File: config.mk
export PLATFORM = ihp-sg13g2
export DESIGN_NAME = period_sequencer
export DESIGN_NICKNAME = d
export VERILOG_FILES = /design/src/rtl/period_seq_pkg.sv /design/src/rtl/period_sequencer_fifo.sv /design/src/rtl/period_sequencer.sv
export SDC_FILE = /design/constraint.sdc
export NUM_CORES = 1
export LEC_CHECK = 0
export BUFFER_PORTS_ARGS = -buffer_cell sg13g2_buf_2
export CELL_PAD_IN_SITES_DETAIL_PLACEMENT = 0
export CELL_PAD_IN_SITES_GLOBAL_PLACEMENT = 2
export CORE_UTILIZATION = 42
export DETAILED_ROUTE_END_ITERATION = 10
export PLACE_DENSITY = 0.88
export SYNTH_ARGS = -nofsm -noshare
export SYNTH_HDL_FRONTEND = slang
export SYNTH_SLANG_ARGS = --single-unit
File: constraint.sdc
create_clock -name i_clk -period 1.9 [get_ports i_clk]
set_clock_uncertainty 0.15 [all_clocks]
set_input_delay 0.19 -clock i_clk [delete_from_list [all_inputs] [get_ports i_clk]]
set_output_delay 0.19 -clock i_clk [all_outputs]
set_load 0.01 [all_outputs]
File: src/rtl/period_seq_pkg.sv
// Shared types and constants for the period sequencer: FSM state encoding,
// the packed command word stored in the FIFO, and sizing constants.
package period_seq_pkg;

  localparam int MAX    = 32;                 // counter range
  localparam int CW     = $clog2(MAX);        // period (match value) width
  localparam int REPW   = 8;                  // repeat-count width
  localparam int DEPTH  = 4;                  // command FIFO depth, power of two
  localparam int CNT_W  = $clog2(DEPTH) + 1;  // FIFO occupancy width
  localparam int CMD_W  = CW + REPW;          // packed command width
  localparam int STAT_W = 16;                 // completed-command counter width

  typedef enum logic [1:0] {
    IDLE  = 2'd0,
    START = 2'd1,
    RUN   = 2'd2
  } state_t;

  // "repeat" is a keyword, so the repeat field is called repeats.
  typedef struct packed {
    logic [CW-1:0]   period;
    logic [REPW-1:0] repeats;
  } cmd_t;

endpackage

File: src/rtl/period_sequencer_fifo.sv
// Synchronous first-word-fall-through FIFO with occupancy count and a
// single-cycle flush. Writes into a full FIFO and reads from an empty FIFO
// are ignored.
module fifo_sync #(
  parameter int WIDTH = 13,
  parameter int DEPTH = 4
) (
  input  logic                   i_clk,
  input  logic                   i_rst_n,
  input  logic                   i_flush,
  input  logic                   i_wr_en,
  input  logic [WIDTH-1:0]       i_wr_data,
  input  logic                   i_rd_en,
  output logic [WIDTH-1:0]       o_rd_data,
  output logic [$clog2(DEPTH):0] o_count,
  output logic                   o_full,
  output logic                   o_empty
);

  localparam int AW   = $clog2(DEPTH);
  localparam int CNTW = AW + 1;

  logic [WIDTH-1:0] r_mem [DEPTH];
  logic [AW-1:0]    r_wr_ptr;
  logic [AW-1:0]    r_rd_ptr;
  logic [CNTW-1:0]  r_count;
  logic             w_do_wr;
  logic             w_do_rd;

  assign o_full    = (r_count == CNTW'(DEPTH));
  assign o_empty   = (r_count == '0);
  assign o_count   = r_count;
  assign o_rd_data = r_mem[r_rd_ptr];
  assign w_do_wr   = i_wr_en & ~o_full & ~i_flush;
  assign w_do_rd   = i_rd_en & ~o_empty & ~i_flush;

  // Storage array write port.
  // NOTE: the array has no reset; pointers and count decide which words are valid.
  always_ff @(posedge i_clk) begin
    if (w_do_wr) r_mem[r_wr_ptr] <= i_wr_data;
  end

  // Pointer and occupancy bookkeeping; flush empties the FIFO in one cycle.
  // NOTE: non-blocking assignments so every register samples pre-edge values.
  always_ff @(posedge i_clk or negedge i_rst_n) begin
    if (!i_rst_n) begin
      r_wr_ptr <= '0;
      r_rd_ptr <= '0;
      r_count  <= '0;
    end else if (i_flush) begin
      r_wr_ptr <= '0;
      r_rd_ptr <= '0;
      r_count  <= '0;
    end else begin
      if (w_do_wr) r_wr_ptr <= r_wr_ptr + AW'(1);
      if (w_do_rd) r_rd_ptr <= r_rd_ptr + AW'(1);
      case ({w_do_wr, w_do_rd})
        2'b10:   r_count <= r_count + CNTW'(1);
        2'b01:   r_count <= r_count - CNTW'(1);
        default: r_count <= r_count;
      endcase
    end
  end

endmodule

File: src/rtl/period_sequencer.sv
// Period sequencer: queues {period, repeat} commands and drives a
// load/clear match counter so queued periods run back-to-back.
// Optional feature macro: PERIOD_SEQ_STATS_EN enables the saturating
// completed-command counter on o_cmd_count; without it o_cmd_count is 0.
module period_sequencer
  import period_seq_pkg::*;
(
  input  logic              i_clk,
  input  logic              i_rst_n,
  input  logic              i_cmd_valid,
  output logic              o_cmd_ready,
  input  logic [CW-1:0]     i_cmd_period,
  input  logic [REPW-1:0]   i_cmd_repeat,
  input  logic              i_abort,
  output logic              o_cnt_clear,
  output logic              o_cnt_load,
  output logic [CW-1:0]     o_cnt_loadval,
  input  logic              i_cnt_done,
  output logic              o_period_pulse,
  output logic              o_cmd_done,
  output logic              o_busy,
  output logic [CNT_W-1:0]  o_fifo_count,
  output logic [STAT_W-1:0] o_cmd_count
);

  state_t          r_state;
  logic [CW-1:0]   r_cur_period;
  logic [REPW-1:0] r_rep_left;
  logic            r_period_pulse;
  logic            r_cmd_done;

  cmd_t            w_push_cmd;
  cmd_t            w_head_cmd;
  logic            w_push;
  logic            w_pop;
  logic            w_last_done;
  logic            w_fifo_full;
  logic            w_fifo_empty;

  assign w_push_cmd.period  = i_cmd_period;
  assign w_push_cmd.repeats = i_cmd_repeat;

  // Abort blocks acceptance so a command offered in the abort cycle is dropped.
  assign o_cmd_ready = ~w_fifo_full & ~i_abort;
  assign w_push      = i_cmd_valid & o_cmd_ready;

  // Final period of the active command completes this cycle.
  assign w_last_done = (r_state == RUN) & i_cnt_done & (r_rep_left == '0);

  // Pop from IDLE, or chain straight into the next command on the last done.
  // The pop looks at the registered count, so a same-cycle push is not seen.
  assign w_pop = ~i_abort & ~w_fifo_empty & ((r_state == IDLE) | w_last_done);

  fifo_sync #(
    .WIDTH (CMD_W),
    .DEPTH (DEPTH)
  ) u_cmd_fifo (
    .i_clk     (i_clk),
    .i_rst_n   (i_rst_n),
    .i_flush   (i_abort),
    .i_wr_en   (w_push),
    .i_wr_data (w_push_cmd),
    .i_rd_en   (w_pop),
    .o_rd_data (w_head_cmd),
    .o_count   (o_fifo_count),
    .o_full    (w_fifo_full),
    .o_empty   (w_fifo_empty)
  );

  // Counter controls decoded from state; abort also clears the counter.
  assign o_cnt_clear    = (r_state == START) | i_abort;
  assign o_cnt_load     = (r_state == START);
  assign o_cnt_loadval  = (r_state == START) ? r_cur_period : '0;
  assign o_busy         = (r_state != IDLE);
  assign o_period_pulse = r_period_pulse;
  assign o_cmd_done     = r_cmd_done;

  // Sequencing FSM with registered completion pulses.
  always_ff @(posedge i_clk or negedge i_rst_n) begin
    if (!i_rst_n) begin
      r_state        <= IDLE;
      r_cur_period   <= '0;
      r_rep_left     <= '0;
      r_period_pulse <= 1'b0;
      r_cmd_done     <= 1'b0;
    end else begin
      r_period_pulse <= 1'b0;
      r_cmd_done     <= 1'b0;
      if (i_abort) begin
        r_state <= IDLE;
      end else begin
        case (r_state)
          IDLE: begin
            if (w_pop) begin
              r_cur_period <= w_head_cmd.period;
              r_rep_left   <= w_head_cmd.repeats;
              r_state      <= START;
            end
          end
          START: begin
            r_state <= RUN;
          end
          RUN: begin
            if (i_cnt_done) begin
              r_period_pulse <= 1'b1;
              if (r_rep_left != '0) begin
                // The counter wraps on its own; only the repeat budget moves.
                r_rep_left <= r_rep_left - REPW'(1);
              end else begin
                r_cmd_done <= 1'b1;
                if (w_pop) begin
                  r_cur_period <= w_head_cmd.period;
                  r_rep_left   <= w_head_cmd.repeats;
                  r_state      <= START;
                end else begin
                  r_state <= IDLE;
                end
              end
            end
          end
          default: r_state <= IDLE;
        endcase
      end
    end
  end

`ifdef PERIOD_SEQ_STATS_EN
  logic [STAT_W-1:0] r_cmd_count;

  // Saturating count of completed commands; only reset clears it.
  always_ff @(posedge i_clk or negedge i_rst_n) begin
    if (!i_rst_n) begin
      r_cmd_count <= '0;
    end else if (w_last_done && !i_abort && (r_cmd_count != '1)) begin
      r_cmd_count <= r_cmd_count + STAT_W'(1);
    end
  end

  assign o_cmd_count = r_cmd_count;
`else
  assign o_cmd_count = '0;
`endif

endmodule

Word level (Yosys, flattened, before mapping) --
Memory sizes are Yosys's and may differ from the RTL's. Index checks and enable logic that the tools add are counted.
Storage, ports and cells: logic and storage cells 81, bits of input ports 18, output and inout port bits 30, memories 1, register bits 24, bits in writable memories 52
Cells by class: muxes and demuxes 30, bitwise operators 15, equality and inequality tests 10, add/subtract/negate cells 5, reduce and logical (&&, ||, !) cells 12
Memories:
- u_cmd_fifo.r_mem | depth 4, bits a word 13, read ports 1, clocked after Yosys merged registers in 0, write ports 1, line period_sequencer_fifo.sv:23 | logic [WIDTH-1:0] r_mem [DEPTH];
Operators by type and width (number):
- 8-bit 2-to-1 mux | 3
- 5-bit 2-to-1 mux | 4
- 2-bit 2-to-1 mux | 8
- 8-bit one-hot mux with 2 select lines | 1
- 1-bit bitwise AND | 10
- 1-bit 2-to-1 mux | 10
- 5-bit one-hot mux with 2 select lines | 1
- 8-bit logical NOT | 1
- 2-bit nonzero test | 4
- 8-bit nonzero test | 1
- 8-bit by 1-bit subtractor with 8-bit output (second input constant) | 1
- 3-bit != test (second input constant) | 2
- 2-bit one-hot mux with 3 select lines | 1
- 3-bit one-hot mux with 2 select lines | 1
- 3-bit AND reduction | 2
- 2-bit by 1-bit adder with 2-bit output (second input constant) | 2
- 2-bit by 1-bit equality test with 1-bit output (second input constant) | 2
- 2-bit equality test (second input constant) | 2
- 2-bit != test (second input constant) | 2
- 4-bit AND reduction | 1
- 3-bit by 1-bit adder with 3-bit output (second input constant) | 1
- 3-bit equality test (second input constant) | 1
- 3-bit logical NOT | 1
- 3-bit 2-to-1 mux | 1
- other kinds (6) | 9

Longest topological paths before layout --
Gate-level depths: netlist (run 1).
depth after elaboration 10, mapped depth 10, depth with buffers taken out 7

By module --
From an unflattened synthesis (run 1), not the netlist that was laid out.
Unflattened totals: cell total of the unflattened synthesis 324, area, all modules 7286.5 µm²
By module, submodules not included:
- fifo_sync | cells each 182, times used 1, sequential area each 2890.3 µm², area an instance 5152.9 µm²
- period_sequencer | cells each 142, times used 1, sequential area each 832.8 µm², area an instance 2133.7 µm²

Least setup slack after synthesis (run 1) --
Ideal clock, no wire load.
path kind flip-flop to flip-flop, start point register r_rep_left[1], end point register r_cur_period[0], path slack 368 ps, stages on the path, launching flop included 10, arrival time 1260 ps, required time 1628 ps, library setup time 122 ps, period minus slack after synthesis 1532 ps, buffers on the path 3, path through dfrbpq_1 > or4_1 > buf_4 > or3_1 > o21ai_1 > buf_4 > nand2_2 > inv_8 > buf_16 > mux2_1
On the way: word-level cells in the longest chain between the ends 8, elaborated cells on any way between the ends 11, those cells by class eq/ne (1); mux (4); bitwise (3); reduce/logical (3)
RTL lines:
- start, declared | line period_sequencer.sv:28 | logic [REPW-1:0] r_rep_left;
- start signal, assigned | line period_sequencer.sv:96 | r_rep_left <= w_head_cmd.repeats;
- start signal, assigned | line period_sequencer.sv:108 | r_rep_left <= r_rep_left - REPW'(1);
- start signal, assigned | line period_sequencer.sv:113 | r_rep_left <= w_head_cmd.repeats;
- 8-bit logical NOT | line period_sequencer.sv:48 | assign w_last_done = (r_state == RUN) & i_cnt_done & (r_rep_left == '0);
- 1-bit bitwise AND | line period_sequencer.sv:48
- 1-bit bitwise OR | line period_sequencer.sv:52 | assign w_pop = ~i_abort & ~w_fifo_empty & ((r_state == IDLE) | w_last_done);
- 1-bit bitwise AND | line period_sequencer.sv:52
- 5-bit 2-to-1 mux (3 in series)
- 5-bit one-hot mux with 2 select lines
- end signal, assigned | line period_sequencer.sv:95 | r_cur_period <= w_head_cmd.period;
- end signal, assigned | line period_sequencer.sv:112 | r_cur_period <= w_head_cmd.period;
- end, declared | line period_sequencer.sv:27 | logic [CW-1:0] r_cur_period;
Several ways; a longest one is shown, not always the timed one. The select of a mux whose other input is x is not followed. A chain may end at the register's enable or synchronous reset.

Worst setup path in the final report (run 1) --
start point register u_cmd_fifo.r_count[1], in the netlist u_cmd_fifo.o_count[1], end point memory u_cmd_fifo.r_mem[1][3]
On the way: word-level cells in the longest chain between the ends 8
RTL lines:
- start, declared | line period_sequencer_fifo.sv:26 | logic [CNTW-1:0] r_count;
- start signal, assigned | line period_sequencer_fifo.sv:58 | 2'b10: r_count <= r_count + CNTW'(1);
- start signal, assigned | line period_sequencer_fifo.sv:59 | 2'b01: r_count <= r_count - CNTW'(1);
- start signal, assigned | line period_sequencer_fifo.sv:60 | default: r_count <= r_count;
- 3-bit equality test * | line period_sequencer_fifo.sv:30 | assign o_full = (r_count == CNTW'(DEPTH));
- 1-bit inverter * | line period_sequencer_fifo.sv:34, period_sequencer.sv:44
- 1-bit bitwise AND | line period_sequencer.sv:44 | assign o_cmd_ready = ~w_fifo_full & ~i_abort;
- 1-bit bitwise AND | line period_sequencer.sv:45 | assign w_push = i_cmd_valid & o_cmd_ready;
- 1-bit bitwise AND * (2 in series) | line period_sequencer_fifo.sv:34 | assign w_do_wr = i_wr_en & ~o_full & ~i_flush;
- 1-bit 2-to-1 mux * | line period_sequencer_fifo.sv:40 | if (w_do_wr) r_mem[r_wr_ptr] <= i_wr_data;
- 1-bit 2-to-1 mux (not written as such) * | line period_sequencer_fifo.sv:40
- end, declared | line period_sequencer_fifo.sv:23
Mark *: on every way between the ends. The rest lies on a longest branch, timed or not.

==> qor.yml, run 1 <==
syn_area_um2: 6700
drt-metal2-wl_um: 5870
r2r_slack_ns: 0.24
r2r-start: "u_cmd_fifo.o_count[1]$_DFFE_PN0P_"
rsz0062_at_grt: "false"
htree_levels: 4
insertedDiodeCount: 0
min_from: "i_cmd_valid"
yosysWarnings: 1
outcome: "complete, but fails checks"
fillers: 850
via_count: 2481
die_x_um: 161
dieArea_um2: 26000
dr.pass1.iters: 4
holdWs_ns: 0.0275
hold_violations: 0
fmax_mhz: 603
crit_top_cell: "or2_1"
ant_nets: 0
fin_ws_ns: 0.243
core_um2: 15700
power_mw: 4.86
grt_pass1_wl_um: 17600
metal3_length_um: 4890
slew-limit-headroom_pct: 82.1
wl_metal4_um: 152
drt-initial-drc-count: 123
pwr_density_cell_nw_per_um2: 605
hold_end: "u_cmd_fifo.o_count[0]$_DFFE_PN0P_"
ctsRootBufferMaster: "buf_4"
grt_max_degree: 17
fin_util_pct: 51.3
ys.flop_type: "dfrbpq_1"
hold_path.class: "primary input to flip-flop"
synthCells: 303
routabilityCongestion: 0.462
path_cells: "or2_1, o21ai_1, nor2_1, nand2_1, or2_1, buf_2, mux2_1"
post-place-ws_ns: 0.246
grt_pass1_vias: 2703
drc: 0
drv_fanout: 1
start_util_pct: 42.7
violations: "max-fanout violations"
period_minus_slack_ns: 1.66
regToRegEndpoint: "u_cmd_fifo.r_mem[1][3]$_DFFE_PP_"
rows: 33
max_stage_delay_ns: 0.24
hold_depth: 4
clk_pin_slew_ns: 0.03
yosysSeqAreaShare_pct: 55.5
cts_buffer_depth: 2
tns_ns: 0
hpwl_um: 8250
arrival_ns: 1.72
antenna_found_initial: 0
grt_use_total_pct: 6.00
cts_tree: "done"
r2r_cells: 7
cp_slowest_cell: "dfrbpq_1"
cp_max_fo: 8
drv_cap: 0
avgSynthCellArea_um2: 22.1
gr-total-overflow: 0
crit_required_ns: 1.96
insertion_delay_ns: 0.33
synth-seq-cells: 76
final_max_slew_viol_count: 0
die_h_um: 161
numPortBuffers: 31
cts.sinks: 76
io_pins: 48
nets: 446
drive_gt1_share_pct: 13.5
cts_resized: 0
postCtsHoldBufs: 17
synth.distinct_cells: 32
drt_wl_total_um: 10900
crit_path_start_kind: "flip-flop"
n_tap_cell: 0
area_delta_synth_final_pct: 20.0
worstMarginPinSlew_ns: 0.449
wire_per_inst_um: 25.4
leakage_nw: 528
numCtsBuffers: 17
vias_per_cell: 5.77
setup_viol: 0
ir_drop_v: 0.0154
postCtsSetupBuffers: 0
crit_type: "flip-flop to flip-flop"
finalCritPeriodShare_pct: 87.2
worst_setup_path_end_kind: "flip-flop"
metrics by stage:
step | cells | cell area (um^2)
floorplan | 369 | 7180
global placement | 392 | 7350
detailed placement | 392 | 7350
CTS | 430 | 8040
global route | 430 | 8040
finish | 430 | 8040
routing by layer:
metal / GRT usage [%] / part of all wire [%] / vias up
Metal4: 0 / 1.4 / 0
Metal2: 15.1 / 54 / 1131
Metal1: - / - / 1313
Metal3: 9.55 / 45 / 37
Metal5: 0 / 0 / -
Yosys cell counts (5+ instances only):
cell | count | share of area [%]
or2_1 | 5 | 0.68
and2_1 | 7 | 0.95
mux4_1 | 13 | 7.4
nand2b_1 | 6 | 0.81
nand2_1 | 10 | 1.1
buf_1 | 24 | 2.6
buf_2 | 5 | 0.68
inv_1 | 7 | 0.57
o21ai_1 | 18 | 2.4
nor2_1 | 18 | 1.9
a21oi_1 | 6 | 0.81
dfrbpq_1 | 76 | 56
a22oi_1 | 5 | 0.81
nand3_1 | 13 | 1.8
mux2_1 | 57 | 15
registers in the layout (all words and copies together) (netlist names):
register             flops
r_state                  2
r_rep_left               8
u_cmd_fifo.r_rd_ptr      2
r_cur_period             5
o_cmd_done               1
u_cmd_fifo.r_wr_ptr      2
u_cmd_fifo.r_mem        52
u_cmd_fifo.o_count       3
o_period_pulse           1
critical path, delay by kind of cell (launching register included):
| family | cells | cell delay, ns |
|---|---|---|
| buf+inv | 1 | 0.21 |
| compound gates | 1 | 0.21 |
| simple gates | 4 | 0.54 |
| flops | 1 | 0.24 |
| mux | 1 | 0.19 |
how the worst max path moves through the flow:
stage / from / depth (start not counted) / slack [ns] / to
floorplan: r_rep_left[1]$_DFFE_PN0P_ / 9 / 0.37 / r_cur_period[0]$_DFFE_PN0P_
global placement: i_abort / 5 / 0.29 / u_cmd_fifo.r_mem[0][11]$_DFFE_PP_
detailed placement: u_cmd_fifo.o_count[1]$_DFFE_PN0P_ / 7 / 0.25 / u_cmd_fifo.r_mem[1][3]$_DFFE_PP_
CTS: u_cmd_fifo.o_count[1]$_DFFE_PN0P_ / 7 / 0.23 / u_cmd_fifo.r_mem[1][3]$_DFFE_PP_
global route: u_cmd_fifo.o_count[1]$_DFFE_PN0P_ / 7 / 0.12 / u_cmd_fifo.r_mem[1][3]$_DFFE_PP_
finish: u_cmd_fifo.o_count[1]$_DFFE_PN0P_ / 7 / 0.24 / u_cmd_fifo.r_mem[1][3]$_DFFE_PP_
cells in the final DEF (no fill, tap or decap), types with 11 or more instances in the layout:
| master | instances |
|---|---|
| dfrbpq_1 | 76 |
| mux2_1 | 57 |
| tiehi | 52 |
| buf_2 | 35 |
| buf_1 | 20 |
| nor2_1 | 18 |
| o21ai_1 | 18 |
| dlygate4sd3_1 | 17 |
| tielo | 16 |
| buf_8 | 16 |
| nand3_1 | 13 |
| mux4_1 | 13 |
| inv_1 | 11 |
kinds of logic (layout without fill, tap and decap cells):
| kind of cell | after synthesis | in the layout | share of synthesized area, % |
|---|---|---|---|
| AO/OA/AOI/OAI | 34 | 34 | 5.09 |
| XOR/XNOR | 4 | 4 | 0.866 |
| buffers and inverters | 40 | 101 | 5.22 |
| flip-flops | 76 | 76 | 55.5 |
| multiplexers | 70 | 70 | 22.8 |
| other | 2 | 68 | 0.217 |
| AND/OR/NAND/NOR | 77 | 77 | 10.3 |
power breakdown:
group / internal (mW) / total (mW) / switching, mW
Sequential: 2.73 / 2.93 / 0.206
Clock: 0.640 / 1.06 / 0.418
Combinational: 0.514 / 0.872 / 0.358
Total: 3.88 / 4.86 / 0.983
cell type report:
class	count	area (um^2)	area share [%]
clock inverter	4	21.8	0.271
inverter	8	56.2	0.699
clock buffer	17	392	4.87
multi-input combinational	185	2620	32.5
sequential	76	3720	46.3
timing repair buffer	72	740	9.20
tie	68	494	6.14
No activity file was read; power rests on OpenSTA's default activity.
==> run 2: changes to the inputs <==
--- a/config.mk
+++ b/config.mk
@@ -5,12 +5,14 @@
 export SDC_FILE = /design/constraint.sdc
 export NUM_CORES = 1
 export LEC_CHECK = 0
+export ABC_AREA = 1
 export BUFFER_PORTS_ARGS = -buffer_cell sg13g2_buf_2
 export CELL_PAD_IN_SITES_DETAIL_PLACEMENT = 0
 export CELL_PAD_IN_SITES_GLOBAL_PLACEMENT = 2
-export CORE_UTILIZATION = 42
+export CORE_UTILIZATION = 38
 export DETAILED_ROUTE_END_ITERATION = 10
-export PLACE_DENSITY = 0.88
+export PLACE_DENSITY = 0.87
 export SYNTH_ARGS = -nofsm -noshare
 export SYNTH_HDL_FRONTEND = slang
+export SYNTH_HIERARCHICAL = 1
 export SYNTH_SLANG_ARGS = --single-unit
==> qor.yml, run 2 <==
avgSynthCellArea_um2: 15.4  # -31%
cts.sinks: 76  # unchanged
period_minus_slack_ns: 1.74  # +0.0863 ns
numPortBuffers: 31  # unchanged
synth.distinct_cells: 28  # -13%
ys.flop_type: "dfrbpq_1"
numCtsBuffers: 17  # unchanged
grt_max_degree: 17  # unchanged
routabilityCongestion: 0.464  # +0.48%
cts_buffer_depth: 2  # unchanged
n_tap_cell: 0  # unchanged
drt-metal2-wl_um: 6300  # +7.4%
rows: 35  # +6.1%
cp-startpoint: "r_rep_left[0]$_DFFE_PN0P_"
worstMarginPinSlew_ns: 0.264  # -0.184 ns
layout.cells.non_filler: 591  # +37%
drc: 0  # unchanged
area_delta_synth_final_pct: 18.2
dp.cells: 551  # +41%
drt-initial-drc-count: 121  # -1.6%
crit_required_ns: 1.96  # about the same
hold_path.class: "primary input to flip-flop"
insertion_delay_ns: 0.33  # about the same
cp_max_fo: 6  # -2
arrival_ns: 1.81  # +0.09 ns
grt_use_total_pct: 5.96  # -0.035 points
yosysSeqAreaShare_pct: 53.1  # -2.5 points
via_count: 3181  # +28%
hold_violations: 0  # unchanged
core_um2: 17900  # +14%
drv_fanout: 1  # unchanged
ant_nets: 0  # unchanged
tns_ns: 0  # unchanged
ctsRootBufferMaster: "buf_4"
synthCells: 457  # +51%
holdWs_ns: 0.0933  # +0.0658 ns
dieArea_um2: 29200  # +12%
synth-seq-cells: 76  # unchanged
final_common_cell: "nand2_1"
wire_per_inst_um: 20.8  # -18%
synth_top_area_share_pct: 53.1  # -2.5 points
regMostFlops: "u_cmd_fifo/r_mem"
setup_viol: 0  # unchanged
drt_wl_total_um: 12300  # +13%
htree_levels: 4  # unchanged
rsz0062_at_grt: "false"
crit_path_start_kind: "flip-flop"
pwr_density_cell_nw_per_um2: 638  # +5.5%
hpwl_um: 9420  # +14%
grt_pass1_wl_um: 19800  # +12%
synth_most_common_cell: "nand2_1"
r2r-start: "r_rep_left[0]$_DFFE_PN0P_"
clk_pin_slew_ns: 0.03  # about the same
crit_type: "flip-flop to flip-flop"
yosysWarnings: 4  # +3
antenna_found_initial: 0  # unchanged
grt_pass1_vias: 3356  # +24%
die_h_um: 171  # +5.9%
leakage_nw: 635  # +20%
outcome: "complete, but fails checks"
reg_top3: "u_cmd_fifo/r_mem x52, r_rep_left x8, r_cur_period x5"
violations: "max-fanout violations"
drv_cap: 0  # unchanged
largest_register_ffs: 52  # unchanged
metal3_length_um: 5820  # +19%
syn_area_um2: 7020  # +4.7%
synthTopCellsByCount: "118 x nand2_1, 76 x dfrbpq_1, 65 x o21ai_1"
cts_tree: "done"
slew-limit-headroom_pct: 89.5  # +7.4 points
fmax_mhz: 574  # -4.9%
insertedDiodeCount: 0  # unchanged
nets: 607  # +36%
yosysTopAreaCell: "dfrbpq_1"
finalCritPeriodShare_pct: 91.8  # +4.5 points
die_x_um: 171  # +5.9%
final_max_slew_viol_count: 0  # unchanged
io_pins: 48  # unchanged
dr.pass1.iters: 4  # unchanged
wl_metal4_um: 180  # +18%
start_util_pct: 39.2  # -3.5 points
drive_gt1_share_pct: 12.2  # -1.3 points
final_cell_mix: "118 x nand2_1, 76 x dfrbpq_1, 65 x o21ai_1, 52 x tiehi, 46 x inv_1"
gr-total-overflow: 0  # unchanged
ir_drop_v: 0.0124  # -19%
netlist_top_cells_area: "dfrbpq_1 53%, nand2_1 12%, o21ai_1 8.4%"
worst_setup_path_end_kind: "flip-flop"
fin_util_pct: 46.3  # -5.0 points
power_mw: 5.29  # +8.8%
min_from: "i_cmd_valid"
vias_per_cell: 5.38  # -6.7%
## run 2: metrics by stage
stage	setup WS [ns]	cell area [um^2]
after floorplan	0.143	7500
after detailed placement	0.180	7580
after CTS	0.164	8250
after global routing	0.0116	8290
final	0.156	8290
after global placement	0.208	7580
## run 2: routing by layer
layer	track usage [%]	part of all wire, %
Metal2	13.9	51
Metal3	10.3	47
Metal4	0	1.5
Metal5	0	0
## run 2: cell families (layout without fill, tap and decap cells)
family	count (synthesis)	in the layout	share of synthesized area, %
buffers and inverters	83	151	10.1
and+or+nand+nor	174	174	19.5
muxes	5	5	1.42
AOI/OAI and AO/OA	115	115	15.3
other	2	68	0.207
xor gates and xnor gates	2	2	0.414
DFF	76	76	53.1
## run 2: path summary, 6_finish.rpt
path	to	cells after the start	slack [ns]
min in group asynchronous	u_cmd_fifo/r_rd_ptr[1]$_DFFE_PN0P_	2	0.31
worst min-delay path	u_cmd_fifo/r_wr_ptr[0]$_DFFE_PN0P_	5	0.09
worst max-delay path	u_cmd_fifo/o_count[2]$_DFFE_PN0P_	15	0.16
worst max register to register	u_cmd_fifo/o_count[2]$_DFFE_PN0P_	15	0.16
max in group asynchronous	u_cmd_fifo/r_wr_ptr[0]$_DFFE_PN0P_	3	1.01
worst min register to register	u_cmd_fifo/r_mem[0][0]$_DFFE_PP_	2	0.14
## run 2: worst max-delay path: stages (launching register included)
cell,delay (ns)
dfrbpq_1,0.20
nor2_2,0.10
nand3_1,0.13
nor3_2,0.14
nand4_1,0.14
nand2_2,0.08
nand2_2,0.05
inv_1,0.05
nand2_2,0.08
inv_1,0.09
nand2_1,0.08
nand2_2,0.08
nand3_1,0.11
nand2_1,0.05
nand2_1,0.05
nor2b_1,0.05
## run 2: what timing repair did
action / 4_1_cts / 5_1_grt
hold buffers: 16 / 0
endpoints found under the setup margin: 0 / 32
resized for setup: 0 / 1
setup buffers: 0 / 3
hold endpoints to repair: 63 / 0
## run 2: area by class of cell
| cell class | count | area (um^2) |
|---|---|---|
| Inverter | 46 | 261 |
| Fill cell | 1102 | 9610 |
| Sequential cell | 76 | 3720 |
| Clock buffer | 17 | 392 |
| Timing Repair Buffer | 84 | 827 |
| Tie cell | 68 | 494 |
| Multi-Input combinational cell | 296 | 2570 |
| Clock inverter | 4 | 21.8 |
## run 2: power breakdown
group	switching [mW]	internal, mW
clock network	0.426	0.640
registers	0.187	2.81
logic	0.726	0.498
==> run 3: changes to the inputs <==
--- a/config.mk
+++ b/config.mk
@@ -5,14 +5,12 @@
 export SDC_FILE = /design/constraint.sdc
 export NUM_CORES = 1
 export LEC_CHECK = 0
-export ABC_AREA = 1
 export BUFFER_PORTS_ARGS = -buffer_cell sg13g2_buf_2
 export CELL_PAD_IN_SITES_DETAIL_PLACEMENT = 0
 export CELL_PAD_IN_SITES_GLOBAL_PLACEMENT = 2
-export CORE_UTILIZATION = 38
+export CORE_UTILIZATION = 42
 export DETAILED_ROUTE_END_ITERATION = 10
-export PLACE_DENSITY = 0.87
+export PLACE_DENSITY = 0.9
 export SYNTH_ARGS = -nofsm -noshare
 export SYNTH_HDL_FRONTEND = slang
-export SYNTH_HIERARCHICAL = 1
 export SYNTH_SLANG_ARGS = --single-unit
==> qor.yml, run 3 (synthesis gave the netlist of run 1 again) <==
outcome: "complete, but fails checks"
violations: "max-fanout violations"
comb_power_share_pct: 17.8  # -5.3 points
final_max_slew_viol_count: 0  # unchanged
drt-initial-drc-count: 107  # -12%
crit_required_ns: 1.96  # about the same
cts_tree: "done"
n_tap_cell: 0  # unchanged
ir_drop_v: 0.00645  # -48%
worst_setup_path_end_kind: "flip-flop"
p_sw_uw: 984  # -26%
grt_max_degree: 17  # unchanged
dr.pass1.iters: 4  # unchanged
gr-total-overflow: 0  # unchanged
tns_ns: 0  # unchanged
hold_violations: 0  # unchanged
wl_metal4_um: 168  # -6.7%
slew-limit-headroom_pct: 87.5  # -2.0 points
dieArea_um2: 26000  # -11%
clkPwrFrac_pct: 21.9  # +1.7 points
core_um2: 15700  # -12%
cts_buffer_depth: 2  # unchanged
sw_frac_of_total_pct: 20.2  # -5.0 points
r2r_cells: 6  # -9
cts.sinks: 76  # unchanged
cp_slowest_cell: "dlygate4sd3_1"
cp_max_fo: 6  # unchanged
reg_top3: "u_cmd_fifo.r_mem x52, r_rep_left x8, r_cur_period x5"
final_common_cell: "dfrbpq_1"
grt_pass1_vias: 2629  # -22%
grt_pass1_wl_um: 17000  # -14%
crit_path_start_kind: "flip-flop"
ant_nets: 0  # unchanged
cts_resized: 0  # unchanged
fmax_mhz: 608  # +6.0%
rsz0062_at_grt: "false"
routabilityCongestion: 0.457  # -1.5%
die_h_um: 161  # -5.6%
hold_path.class: "primary input to flip-flop"
metal3_length_um: 4840  # -17%
antenna_found_initial: 0  # unchanged
pwr_density_cell_nw_per_um2: 605  # -5.1%
cp.depth: 6  # -9
final_cell_mix: "76 x dfrbpq_1, 57 x mux2_1, 52 x tiehi, 32 x buf_2, 19 x buf_1"
numCtsBuffers: 17  # unchanged
hpwl_um: 8120  # -14%
wire_per_inst_um: 24.9  # +20%
largest_register_ffs: 52  # unchanged
htree_levels: 4  # unchanged
die_x_um: 161  # -5.6%
internal_power_mw: 3.88  # -1.9%
arrival_ns: 1.70  # -0.11 ns
path_cells: "or4_1, nor3_1, a21oi_1, nor2_1, nor2_1, dlygate4sd3_1"
power_frac_seq_pct: 60.3  # +3.6 points
start_util_pct: 42.7  # +3.5 points
max_stage_delay_ns: 0.38  # +0.18 ns
crit_type: "flip-flop to flip-flop"
insertion_delay_ns: 0.33  # about the same
drc: 0  # unchanged
insertedDiodeCount: 0  # unchanged
fin_util_pct: 51.2  # +4.9 points
setup_viol: 0  # unchanged
via_count: 2431  # -24%
finalCritPeriodShare_pct: 86.5  # -5.2 points
cp_top_family: "simple AND/OR/NAND/NOR gates"
postCtsHoldBufs: 17  # +1
area_delta_synth_final_pct: 19.8
io_pins: 48  # unchanged
drv_cap: 0  # unchanged
crit_top_cell: "nor2_1"
nets: 443  # -27%
numPortBuffers: 31  # unchanged
regMostFlops: "u_cmd_fifo.r_mem"
period_minus_slack_ns: 1.64  # -0.0993 ns
worstMarginPinSlew_ns: 0.314  # +0.0498 ns
rows: 33  # -5.7%
hold_depth: 4  # -1
postCtsSetupBuffers: 0  # unchanged
clk_pin_slew_ns: 0.03  # about the same
drt_wl_total_um: 10600  # -14%
grt_use_total_pct: 5.80  # -0.16 points
drive_gt1_share_pct: 13.1  # +0.93 points
vias_per_cell: 5.69  # +5.8%
leakage_nw: 533  # -16%
ctsRootBufferMaster: "buf_4"
crit_buf_inv: 1  # -1
drt-metal2-wl_um: 5620  # -11%
drv_fanout: 1  # unchanged
-- run 3: worst register-to-register path, stage delays in order, from the launching register on --
cell and delay, ns:
dfrbpq_1 0.22, or4_1 0.29, nor3_1 0.26, a21oi_1 0.13, nor2_1 0.07, nor2_1 0.04, dlygate4sd3_1 0.38
-- run 3: cell type report --
| class | instances | area (um^2) |
|---|---|---|
| clock buffers | 17 | 392 |
| clock inverters | 4 | 21.8 |
| multi-input cells | 185 | 2620 |
| fillers | 837 | 7650 |
| inverters | 8 | 56.2 |
| tie cells | 68 | 494 |
| flip-flops and latches | 76 | 3720 |
| repair buffers | 69 | 729 |
-- run 3: path summary, 6_finish.rpt --
| kind | from | to | slack, ns |
|---|---|---|---|
| min | i_cmd_valid | u_cmd_fifo.o_count[0]$_DFFE_PN0P_ | 0.03 |
| min in group asynchronous | i_rst_n | u_cmd_fifo.o_count[0]$_DFFE_PN0P_ | 0.30 |
| max | r_rep_left[1]$_DFFE_PN0P_ | r_state[1]$_DFFE_PN0P_ | 0.26 |
| max in group asynchronous | i_rst_n | u_cmd_fifo.r_wr_ptr[1]$_DFFE_PN0P_ | 0.99 |
| min reg2reg | u_cmd_fifo.r_mem[3][5]$_DFFE_PP_ | u_cmd_fifo.r_mem[3][5]$_DFFE_PP_ | 0.17 |
| max reg2reg | r_rep_left[1]$_DFFE_PN0P_ | r_state[1]$_DFFE_PN0P_ | 0.26 |
-- run 3: metal layers --
metal	global-route usage (%)	up-vias	share of wire, %
Metal1	-	1309	-
Metal5	0	-	0
Metal3	9.63	27	46
Metal4	0	0	1.6
Metal2	14.1	1095	53
-- run 3: power groups by stage --
stage | registers (mW) | clock network, mW | logic [mW]
after floorplan | 2.87 | 0 | 0.714
after global placement | 2.95 | 0 | 0.831
after detailed placement | 2.96 | 0 | 0.837
after CTS | 2.94 | 1.08 | 0.868
after global routing | 2.97 | 1.15 | 0.954
final | 2.93 | 1.07 | 0.864
-- run 3: per-stage QoR --
stage	hold WS [ns]	instances	total power, mW	worst slack (ns)	area, um^2
final	0.0254	427	4.86	0.256	8030
after global routing	0.0416	427	5.08	0.104	8030
after CTS	0.0112	427	4.89	0.255	8030
after detailed placement	0.160	389	3.79	0.277	7340
after global placement	0.155	389	3.78	0.310	7340
after floorplan	0.134	369	3.59	0.368	7180
